### config.mk
export PLATFORM = asap7
export DESIGN_NAME = tile_hash_frontend
export DESIGN_NICKNAME = d
export VERILOG_FILES = /design/src/rtl/tile_pkg.sv /design/src/rtl/tile_hash_fold.sv /design/src/rtl/tile_hash_frontend.sv
export SDC_FILE = /design/constraint.sdc
export NUM_CORES = 1
export LEC_CHECK = 0
export BUFFER_PORTS_ARGS = -buffer_cell BUFx4_ASAP7_75t_R
export CORE_MARGIN = 1.5
export CORE_UTILIZATION = 59
export CORNER = WC
export CTS_CLUSTER_SIZE = 28
export DETAILED_ROUTE_END_ITERATION = 6
export PLACE_DENSITY = 0.92
export SYNTH_ARGS = -nofsm -noshare
export SYNTH_HDL_FRONTEND = slang
export SYNTH_SLANG_ARGS = --single-unit
### constraint.sdc
# times in ps, capacitances in fF
create_clock -name clk_i -period 913 [get_ports clk_i]
set_clock_uncertainty 20 [all_clocks]
set_input_delay 182.6 -clock clk_i [delete_from_list [all_inputs] [get_ports clk_i]]
set_output_delay 182.6 -clock clk_i [all_outputs]
set_load 10 [all_outputs]
### src/rtl/tile_pkg.sv
// Shared types for the tile hash front end: FSM states, sizes and the captured result record.
package tile_pkg;

   localparam int TILE_WORDS = 8;
   localparam int HASH_W     = 16;
   localparam int IDX_W      = 10;

   typedef enum logic [1:0] {
      ST_ACCUM,
      ST_ISSUE,
      ST_WAIT_LK,
      ST_RESULT
   } state_e;

   typedef struct packed {
      logic              match;
      logic              blank;
      logic              timeout;
      logic [7:0]        code;
      logic [15:0]       ptr;
      logic [HASH_W-1:0] hash;
      logic [IDX_W-1:0]  idx;
   } tile_res_t;

endpackage

### src/rtl/tile_hash_fold.sv
// One hash step: rotate the running hash left by one and fold in both halves of the word.
module tile_hash_fold
   import tile_pkg::*;
(
   input  logic [HASH_W-1:0] h_i,
   input  logic [31:0]       w_i,
   output logic [HASH_W-1:0] h_o
);

   assign h_o = {h_i[HASH_W-2:0], h_i[HASH_W-1]} ^ w_i[31:16] ^ w_i[15:0];

endmodule

### src/rtl/tile_hash_frontend.sv
// Folds 8-word tiles into a hash, issues one lookup per non-blank tile and holds one tagged
// result per tile until it is consumed downstream. Tiles are processed strictly one at a time.
module tile_hash_frontend
   import tile_pkg::*;
#(
   parameter int          WORDS_PER_TILE = TILE_WORDS,
   parameter logic [31:0] BLANK_WORD     = 32'h0,
   parameter int          TIMEOUT_CYCLES = 64,
   parameter int          IDX_BITS       = IDX_W
) (
   input  logic                clk_i,
   input  logic                rst_n_i,
   input  logic                tile_valid_i,
   output logic                tile_ready_o,
   input  logic [31:0]         tile_data_i,
   input  logic                tile_last_i,
   output logic                hash_valid_o,
   output logic [HASH_W-1:0]   hash_out_o,
   input  logic                lookup_done_i,
   input  logic                match_found_i,
   input  logic [7:0]          char_code_i,
   input  logic [15:0]         translation_ptr_i,
   output logic                res_valid_o,
   input  logic                res_ready_i,
   output logic                res_match_o,
   output logic                res_blank_o,
   output logic                res_timeout_o,
   output logic [7:0]          res_char_code_o,
   output logic [15:0]         res_trans_ptr_o,
   output logic [HASH_W-1:0]   res_hash_o,
   output logic [IDX_BITS-1:0] res_tile_idx_o,
   output logic                err_framing_o
);

   localparam int CNT_W = $clog2(WORDS_PER_TILE);
   localparam int TMR_W = $clog2(TIMEOUT_CYCLES);

   state_e              state_q, state_d;
   logic [CNT_W-1:0]    cnt_q, cnt_d;
   logic [HASH_W-1:0]   h_q, h_d, h_fold;
   logic                blank_q, blank_d;
   logic                resync_q, resync_d;
   logic                err_q, err_d;
   logic [TMR_W-1:0]    tmr_q, tmr_d;
   logic [IDX_BITS-1:0] idx_q, idx_d;
   tile_res_t           res_q, res_d;
   logic                word_acc, last_pos, word_blank;

   tile_hash_fold u_fold (
      .h_i (h_q),
      .w_i (tile_data_i),
      .h_o (h_fold)
   );

   assign word_acc   = tile_valid_i && tile_ready_o;
   assign last_pos   = (cnt_q == CNT_W'(WORDS_PER_TILE - 1));
   assign word_blank = blank_q && (tile_data_i == BLANK_WORD);

   always_comb begin
      state_d      = state_q;
      cnt_d        = cnt_q;
      h_d          = h_q;
      blank_d      = blank_q;
      resync_d     = resync_q;
      err_d        = err_q;
      tmr_d        = tmr_q;
      idx_d        = idx_q;
      res_d        = res_q;
      tile_ready_o = 1'b0;
      hash_valid_o = 1'b0;
      case (state_q)
         ST_ACCUM: begin
            tile_ready_o = 1'b1;
            if (word_acc) begin
               if (resync_q) begin
                  // Dropping the tail of a tile whose final word lacked tile_last.
                  if (tile_last_i) resync_d = 1'b0;
               end else if (last_pos && tile_last_i) begin
                  h_d     = h_fold;
                  blank_d = word_blank;
                  if (word_blank) begin
                     res_d         = '0;
                     res_d.blank   = 1'b1;
                     res_d.hash    = h_fold;
                     res_d.idx     = IDX_W'(idx_q);
                     state_d       = ST_RESULT;
                  end else begin
                     state_d = ST_ISSUE;
                  end
               end else if (tile_last_i || last_pos) begin
                  err_d    = 1'b1;
                  cnt_d    = '0;
                  h_d      = '0;
                  blank_d  = 1'b1;
                  resync_d = !tile_last_i;
               end else begin
                  h_d     = h_fold;
                  blank_d = word_blank;
                  cnt_d   = cnt_q + 1'b1;
               end
            end
         end
         ST_ISSUE: begin
            hash_valid_o = 1'b1;
            tmr_d        = '0;
            state_d      = ST_WAIT_LK;
         end
         ST_WAIT_LK: begin
            if (lookup_done_i) begin
               res_d       = '0;
               res_d.match = match_found_i;
               res_d.code  = match_found_i ? char_code_i : 8'h0;
               res_d.ptr   = match_found_i ? translation_ptr_i : 16'h0;
               res_d.hash  = h_q;
               res_d.idx   = IDX_W'(idx_q);
               state_d     = ST_RESULT;
            end else if (int'(tmr_q) + 1 >= TIMEOUT_CYCLES - 1) begin
               // Result lands exactly TIMEOUT_CYCLES cycles after the request pulse.
               res_d         = '0;
               res_d.timeout = 1'b1;
               res_d.hash    = h_q;
               res_d.idx     = IDX_W'(idx_q);
               state_d       = ST_RESULT;
            end else begin
               tmr_d = tmr_q + 1'b1;
            end
         end
         ST_RESULT: begin
            if (res_ready_i) begin
               idx_d   = idx_q + 1'b1;
               h_d     = '0;
               blank_d = 1'b1;
               cnt_d   = '0;
               state_d = ST_ACCUM;
            end
         end
         default: state_d = ST_ACCUM;
      endcase
   end

   always_ff @(posedge clk_i) begin
      if (!rst_n_i) begin
         state_q  <= ST_ACCUM;
         cnt_q    <= '0;
         h_q      <= '0;
         blank_q  <= 1'b1;
         resync_q <= 1'b0;
         err_q    <= 1'b0;
         tmr_q    <= '0;
         idx_q    <= '0;
         res_q    <= '0;
      end else begin
         state_q  <= state_d;
         cnt_q    <= cnt_d;
         h_q      <= h_d;
         blank_q  <= blank_d;
         resync_q <= resync_d;
         err_q    <= err_d;
         tmr_q    <= tmr_d;
         idx_q    <= idx_d;
         res_q    <= res_d;
      end
   end

   assign hash_out_o      = hash_valid_o ? h_q : '0;
   assign res_valid_o     = (state_q == ST_RESULT);
   assign res_match_o     = res_q.match;
   assign res_blank_o     = res_q.blank;
   assign res_timeout_o   = res_q.timeout;
   assign res_char_code_o = res_q.code;
   assign res_trans_ptr_o = res_q.ptr;
   assign res_hash_o      = res_q.hash;
   assign res_tile_idx_o  = res_q.idx[IDX_BITS-1:0];
   assign err_framing_o   = err_q;

endmodule

# Word level (Yosys, flattened, before mapping)
# Cells that the tools add are included.
# word_totals
regBits	93
latch_bits	0
ram_bits	0
word_cells	100
mem_bits_ro	0
mem_count	0
# classes
bitwise	4
div	0
mux	45
n_shift	0
mul	0
n_reduce_logical	18
add_sub_neg	4
order_cmp	1
eq_ne	13
# op_table
operator	n
2-to-1 mux 53 bit	6
2-to-1 mux 16 bit	7
case mux 53 bit (2 select lines)	1
logical NOT 32 bit	1
case mux 16 bit (2 select lines)	1
XOR 16 bit	2
2-to-1 mux 3 bit	5
AND reduction 5 bit	3
2-to-1 mux 2 bit	7
!= test 2 bit, second input constant	7
2-to-1 mux 6 bit	2
case mux 6 bit (2 select lines)	1
2-to-1 mux 1 bit	11
adder 10 x 1 -> 10 bit, second input constant	1
2-to-1 mux 8 bit	1
case mux 2 bit (4 select lines)	1
adder 6 x 1 -> 7 bit, second input constant	1
greater-or-equal comparator 7 x 6 -> 1 bit, second input constant	1
adder 6 x 1 -> 6 bit, second input constant	1
case mux 3 bit (2 select lines)	1
AND reduction 6 bit	1
nonzero test 2 bit	3
== test 2 bit, second input constant	2
AND reduction 2 bit	2
other kinds (13)	16

# Logic depth before layout (Yosys ltp)
# Gate-level depths: netlist of the first run.
# depth
word_depth	7
depth_mapped	10
ltp_nobuf	6

# By module
# Synthesis of the first run repeated with hierarchy kept, for this count alone.
# hier_totals
cells_unflattened	576
hier_area_um2	72.725
# by_module_without_submodules
mod	n_inst	area_per_inst_um2	seq_area_each_um2	cells_per_inst
tile_hash_frontend	1	67.126	27.119	544
tile_hash_fold	1	5.599	0.000	32

# Worst setup path before layout of the first run
# OpenSTA, ideal clock, no wires.
# synth_path
path_type	input -> register
start	input tile_data_i[18]
end	register res_q, in the netlist res_char_code_o[7]
slack_ps	333.0
path_stages	8
t_required_ps	884.8
setup_ps	8.2
t_arrival_ps	551.7
n_path_buf	3
path_cell_list	OR4x1 OR5x1 OA31x2 OR2x6 BUFx12f BUFx12f AO32x1 BUFx3
# synth_via
elab_chain_cells	4
# synth_lines
element	line	source
start, declared	tile_hash_frontend.sv:15	input logic [31:0] tile_data_i,
logical NOT 32 bit	tile_hash_frontend.sv:57	assign word_blank = blank_q && (tile_data_i == BLANK_WORD);
logical AND 1 bit	tile_hash_frontend.sv:57	
!= test 2 bit (no source line)	-	
AND reduction 6 bit (no source line)	-	
end signal, assigned	tile_hash_frontend.sv:161	res_q <= res_d;
end, declared	tile_hash_frontend.sv:46	tile_res_t res_q, res_d;
# Every way passes these cells.
# A chain may end at the register's enable or synchronous reset.

# Worst setup path after layout of the first run
# layout_path
start	register state_q[0]
end	output hash_valid_o
# layout_via
elab_chain_cells	2
# layout_lines
element	line	source
start, declared	tile_hash_frontend.sv:38	state_e state_q, state_d;
start signal, assigned	tile_hash_frontend.sv:153	state_q <= state_d;
== test 2 x 1 -> 1 bit	tile_hash_frontend.sv:71	case (state_q)
2-to-1 mux 1 bit	tile_hash_frontend.sv:71	
end, declared	tile_hash_frontend.sv:17	output logic hash_valid_o,
# Every way passes these cells.

==> flow_metrics.env, run 1 <==
export IMPL_initial_core_util_pct=59.9
export IMPL_htreeDepth=3
export IMPL_m4_length_um=188
export IMPL_viasPerCell=7.23
export IMPL_numCtsBuffers=9
export IMPL_layout_common_cells="144 x BUFx4, 93 x DFFHQNx1, 88 x INVx1"
export IMPL_netlist_top_cells_area="DFFHQNx1 38%, XNOR2x2 8.4%, OA211x2 6.4%"
export IMPL_worst_ep_arrival_time_ps=521
export IMPL_totalPowerFinal_w=0.000195
export IMPL_ff2ff_setup_slack_ps=235
export IMPL_clk_latency_ps=96
export IMPL_fin_crit_sh_pct=79.3
export IMPL_setup_viol=0
export IMPL_initialDrtViolationCount=187
export IMPL_ctsResizeCount=0
export IMPL_timing_hold_violations_final=0
export IMPL_cpMaxStageDelayCell="INVx1"
export IMPL_yosysSeqAreaShare_pct=38.4
export IMPL_cts_setup_buffers=0
export IMPL_vias=5198
export IMPL_min_period_ps=724
export IMPL_cpMostUsedCell="INVx1"
export IMPL_outcome="finished, final reports clean"
export IMPL_final_net_count=697
export IMPL_cap_violations=0
export IMPL_insertedDiodeCount=0
export IMPL_wl_m3_um=724
export IMPL_start_kind="register"
export IMPL_grt_max_degree=61
export IMPL_cp_required_ps=710
export IMPL_power_density_nw_per_um2=2320
export IMPL_endpoint_kind="output port"
export IMPL_max_freq_mhz=1380
export IMPL_syn2layout_area_growth_pct=19.1
export IMPL_final_common_cell="BUFx4"
export IMPL_die_h_um=13.9
export IMPL_clock_sinks=93
export IMPL_synth_top_area_cell="DFFHQNx1"
export IMPL_ys_seq_elements=93
export IMPL_io_buffers=135
export IMPL_postCtsHoldBufs=0
export IMPL_drive_gt1_share_pct=42.7
export IMPL_maxSlewHeadroom_pct=14.1
export IMPL_wl_m2_um=551
export IMPL_cp_cell_sequence="INVx1 > NAND2x1 > INVx1 > BUFx4"
export IMPL_syn_area_um2=70.5
export IMPL_synth_nets=614
export IMPL_tightest_slew_ps=275
export IMPL_core_area_um2=118
export IMPL_avgRoutedWirePerCell_um=2.13
export IMPL_max_stage_delay_ps=128
export IMPL_grt_pass1_wl_um=2420
export IMPL_p_leak_nw=1240
export IMPL_cts_tree="built"
export IMPL_row_count=40
export IMPL_die_area_um2=194
export IMPL_die_w_um=13.9
export IMPL_grt_total_usage_pct=9.49
export IMPL_yosys_area_top_type_share_pct=38.4
export IMPL_setup_tns_ps=0
export IMPL_holdCritPathClass="reg -> reg"
export IMPL_globalplace_congestion=0.539
export IMPL_drcViolationCount=0
export IMPL_hpwl_um=1190
export IMPL_syn_inst=551
export IMPL_clock_path_buffers=2
export IMPL_rsz0062_at_grt="no"
export IMPL_vdd_drop_max_uv=1940
export IMPL_pin_count=136
export IMPL_ys_types=30
export IMPL_cp_max_fo=20
export IMPL_ant_nets=0
export IMPL_overflow=0
export IMPL_grt_pass1_vias=4838
export IMPL_synth_avg_cell_area_um2=0.128
export IMPL_wl_um=1530
export IMPL_critical_path_class="reg -> out"
export IMPL_synth_warnings=1
export IMPL_drt_pre_antenna_iters=3
export IMPL_clk_pin_slew_worst_paths_ps=43
export IMPL_slew_viol_final=0
export IMPL_root_buffer="BUFx4"
[cells in the mapped netlist, drive strengths merged]
master / number
AND2: 23
AND3: 27
AND4: 5
AO21: 25
AO32: 26
AOI21: 4
AOI211: 6
AOI221: 1
BUF: 68
DFFHQN: 93
INV: 88
NAND2: 30
NOR2: 5
NOR3: 1
OA21: 11
OA211: 39
OA31: 1
OAI21: 11
OAI22: 17
OR2: 4
OR3: 11
OR4: 12
OR5: 5
XNOR2: 37
XOR2: 1
[registers in the layout, summed over array words and instances, names as in the netlist]
register / cells
resync_q: 1
res_char_code_o: 8
err_framing_o: 1
h_q: 16
cnt_q: 3
blank_q: 1
res_trans_ptr_o: 16
res_match_o: 1
res_hash_o: 16
res_timeout_o: 1
idx_q: 10
state_q: 2
tmr_q: 6
res_blank_o: 1
res_tile_idx_o: 10
[metal layers]
layer,share of wire (%),vias to the layer above,global-route usage (%)
M1,-,2012,-
M2,36,2730,21.2
M3,47,386,18.5
M4,12,70,3.58
M5,4.6,0,3.05
M6,0,0,0
M7,0,-,0
[layout make-up]
type                    count  area (um2)
clock buffers              12        2.00
clock inverters             4       0.569
fillers                   570        33.8
inverters                  88        3.85
multi-input cells         302        34.0
flip-flops and latches     93        27.1
well taps                  80        2.33
repair buffers            140        14.1
[path summary, 6_finish.rpt]
path	from	to	depth (start not counted)
max	state_q[0]	hash_valid_o	4
min	idx_q[9]	res_tile_idx_o[9]	1
max reg2reg	state_q[1]	res_blank_o	6
min reg2reg	idx_q[9]	res_tile_idx_o[9]	1
[power breakdown]
group | switching [W] | internal (W) | total (W)
logic | 0.0000110 | 0.0000154 | 0.0000273
clock network | 0.0000336 | 0.0000367 | 0.0000703
registers | 0.00000130 | 0.0000959 | 0.0000974
total | 0.0000459 | 0.000148 | 0.000195
[metrics by stage]
step / instances / setup WS (ps) / instance area [um2] / hold WS (ps) / utilization, %
floorplan: 551 / 333 / 70.5 / 64.9 / -
global placement: 703 / 188 / 81.5 / 68.3 / 69.1
detailed placement: 703 / 183 / 81.5 / 69.6 / 69.1
CTS: 719 / 193 / 84.0 / 69.1 / 71.3
global route: 719 / 171 / 84.0 / 73.7 / 71.3
finish: 719 / 189 / 84.0 / 67.6 / 71.3
[critical path, delay by kind of cell (launching register included)]
family,cells,cell delay [ps]
flops,1,120
buf+inv,3,250
simple gates,1,52
[kinds of logic after synthesis]
logic type | after synthesis | synth area share (%)
buf+inv | 156 | 13.3
compound gates | 141 | 23.5
flops | 93 | 38.4
xor+xnor | 38 | 8.64
simple gates | 123 | 16.1
No activity file was read; power rests on OpenSTA's default activity.
==> inputs of run 2 (changes only) <==
ABC_AREA = 1   (was not set)
CORE_UTILIZATION = 56   (was 59)
PLACE_DENSITY = 0.88   (was 0.92)
clock period = 700 ps   (was 913 ps; I/O delays follow)
==> run 2 against run 1 <==
First-iteration DRC count decreased by 32%. Worst setup slack got worse by 150 ps. Non-clock buffer count rose by 5. Final area is 15% higher. Critical path type unchanged. Cell count grew 22%. Highest routed layer unchanged. Combinational power grew to 3.1 times the previous value. Global-route usage decreased by 0.85 points. Clock power rose by 31%. Die area is 16% higher. Flip-flop and latch count unchanged. Power grew 59%. Sequential share of layout area down 4.2 points.
==> flow_metrics.env, run 2 <==
export IMPL_synth_avg_cell_area_um2=0.121
export IMPL_place_inst=861
export IMPL_syn_inst=665
export IMPL_grt_max_degree=54
export IMPL_overflow=0
export IMPL_maxSlewHeadroom_pct=36.7
export IMPL_hpwl_um=1270
export IMPL_synth_commonest_cells="115 x INVx1, 93 x DFFHQNx1, 66 x NAND2x1"
export IMPL_numCtsBuffers=9
export IMPL_final_net_count=849
export IMPL_vdd_drop_max_uv=1600
export IMPL_min_period_ps=663
export IMPL_clock_path_buffers=2
export IMPL_p_int_w=0.000217
export IMPL_die_area_um2=224
export IMPL_setup_viol=0
export IMPL_syn_area_um2=80.4
export IMPL_ant_nets=0
export IMPL_clockPowerShare_pct=29.7
export IMPL_netlist_top_cells_area="DFFHQNx1 34%, NAND2x1 7.2%, XOR2x2 6.6%"
export IMPL_synth_top_area_cell="DFFHQNx1"
export IMPL_endpoint_kind="output port"
export IMPL_ctsResizeCount=0
export IMPL_cp_required_ps=540
export IMPL_p_seq_share_pct=43.3
export IMPL_pin_count=136
export IMPL_insertedDiodeCount=0
export IMPL_cts_setup_buffers=0
export IMPL_io_buffers=135
export IMPL_syn2layout_area_growth_pct=20.0
export IMPL_cp_cell_sequence="BUFx2 > INVx1 > NOR2x1 > BUFx4"
export IMPL_worst_ep_arrival_time_ps=503
export IMPL_max_stage_delay_ps=127
export IMPL_clock_sinks=93
export IMPL_root_buffer="BUFx4"
export IMPL_synth_main_ff_cell="DFFHQNx1"
export IMPL_slew_viol_final=0
export IMPL_comb_power_share_pct=27.1
export IMPL_globalplace_congestion=0.549
export IMPL_avgRoutedWirePerCell_um=1.79
export IMPL_htreeDepth=3
export IMPL_stdcell_area_um2=96.5
export IMPL_yosys_area_top_type_share_pct=33.7
export IMPL_row_count=43
export IMPL_max_freq_mhz=1510
export IMPL_yosysSeqAreaShare_pct=33.7
export IMPL_synth_warnings=1
export IMPL_final_common_cell="BUFx4"
export IMPL_clk_latency_ps=96
export IMPL_fin_crit_sh_pct=94.8
export IMPL_reg2reg_from="state_q[0]"
export IMPL_outcome="finished, final reports clean"
export IMPL_postCtsHoldBufs=0
export IMPL_viasPerCell=6.52
export IMPL_placed_area_um2=94.1
export IMPL_initial_core_util_pct=58.0
export IMPL_cp_max_fo=18
export IMPL_cap_violations=0
export IMPL_core_area_um2=139
export IMPL_power_density_nw_per_um2=3220
export IMPL_die_w_um=15.0
export IMPL_ys_types=30
export IMPL_sw_frac_of_total_pct=29.8
export IMPL_startpoint="state_q[1]"
export IMPL_clk_pin_slew_worst_paths_ps=44
export IMPL_synthArstFlopShare_pct=0
export IMPL_initialDrtViolationCount=128
export IMPL_tightest_slew_ps=203
export IMPL_place_ws_ps=80.6
export IMPL_hold_ws_ps=59.3
export IMPL_synth_most_common_cell="INVx1"
export IMPL_worst_slack_ps=36.7
export IMPL_drive_gt1_share_pct=37.4
export IMPL_vias=5721
export IMPL_wl_um=1570
export IMPL_timing_hold_violations_final=0
export IMPL_die_h_um=15.0
export IMPL_grt_total_usage_pct=8.65
export IMPL_cpMaxStageDelayCell="DFFHQNx1"
export IMPL_grt_pass1_wl_um=2620
export IMPL_drt_pre_antenna_iters=2
export IMPL_p_sw_w=0.0000927
export IMPL_hp_start="res_blank_o"
export IMPL_setup_tns_ps=0
export IMPL_start_kind="register"
export IMPL_rsz0062_at_grt="no"
export IMPL_cts_tree="built"
export IMPL_p_leak_nw=1360
export IMPL_layout_common_cells="144 x BUFx4, 114 x INVx1, 93 x DFFHQNx1"
export IMPL_holdCritPathClass="reg -> reg"
export IMPL_grt_pass1_vias=5573
export IMPL_critical_path_class="reg -> out"
export IMPL_stdcell_count=877
export IMPL_ys_seq_elements=93
export IMPL_synth_nets=728
export IMPL_drcViolationCount=0
==> run 2: cells by family after synthesis <==
kind of cell,share of synthesized area [%]
flip-flops,33.7
XOR/XNOR,6.58
AND/OR/NAND/NOR,29.9
buffers and inverters,10.7
AO/OA/AOI/OAI,19.1
==> run 2: worst paths after layout <==
| check | to | cells past startpoint | slack (ps) |
|---|---|---|---|
| worst min-delay path | res_blank_o | 1 | 59 |
| worst min register to register | res_blank_o | 1 | 59 |
| worst max-delay path | hash_valid_o | 4 | 37 |
| worst max register to register | h_q[13] | 8 | 70 |
==> run 2: area by class of cell <==
cell class | instances | area, um2
inverters | 117 | 5.22
repair buffers | 145 | 14.6
clock inverters | 4 | 0.379
fillers | 701 | 42.1
flip-flops and latches | 93 | 27.1
clock buffers | 12 | 2.00
well taps | 86 | 2.51
multi-input cells | 420 | 44.7
==> run 2: power by group through the flow <==
| stage | registers, W | clock network (W) | logic (W) |
|---|---|---|---|
| 2_1_floorplan | 0.000139 | 0 | 0.0000665 |
| 3_3_place_gp | 0.000140 | 0 | 0.0000830 |
| 3_5_place_dp | 0.000140 | 0 | 0.0000840 |
| 4_1_cts | 0.000135 | 0.0000928 | 0.0000843 |
| 5_1_grt | 0.000135 | 0.0000964 | 0.0000875 |
| 6_report | 0.000135 | 0.0000922 | 0.0000841 |
==> run 2: metrics by stage <==
step / util, % / power, W
after floorplan: - / 0.000206
after global placement: 67.9 / 0.000223
after detailed placement: 67.9 / 0.000224
after CTS: 69.6 / 0.000312
after global routing: 69.6 / 0.000319
final: 69.6 / 0.000311
==> run 2: per-layer routing <==
layer	track usage [%]	share of wire [%]	routed length (um)	up-vias
M6	0	0	0	0
M7	0	0	0	-
M1	-	-	-	2304
M5	3.12	5.5	86	0
M2	18.2	35	557	2972
M4	2.99	9.6	151	91
M3	17.7	49	778	354
==> run 2: critical path, delay by kind of cell, from the launching register on <==
kind,cells,cell delay (ps)
buf+inv,3,230
flops,1,127
simple gates,1,47
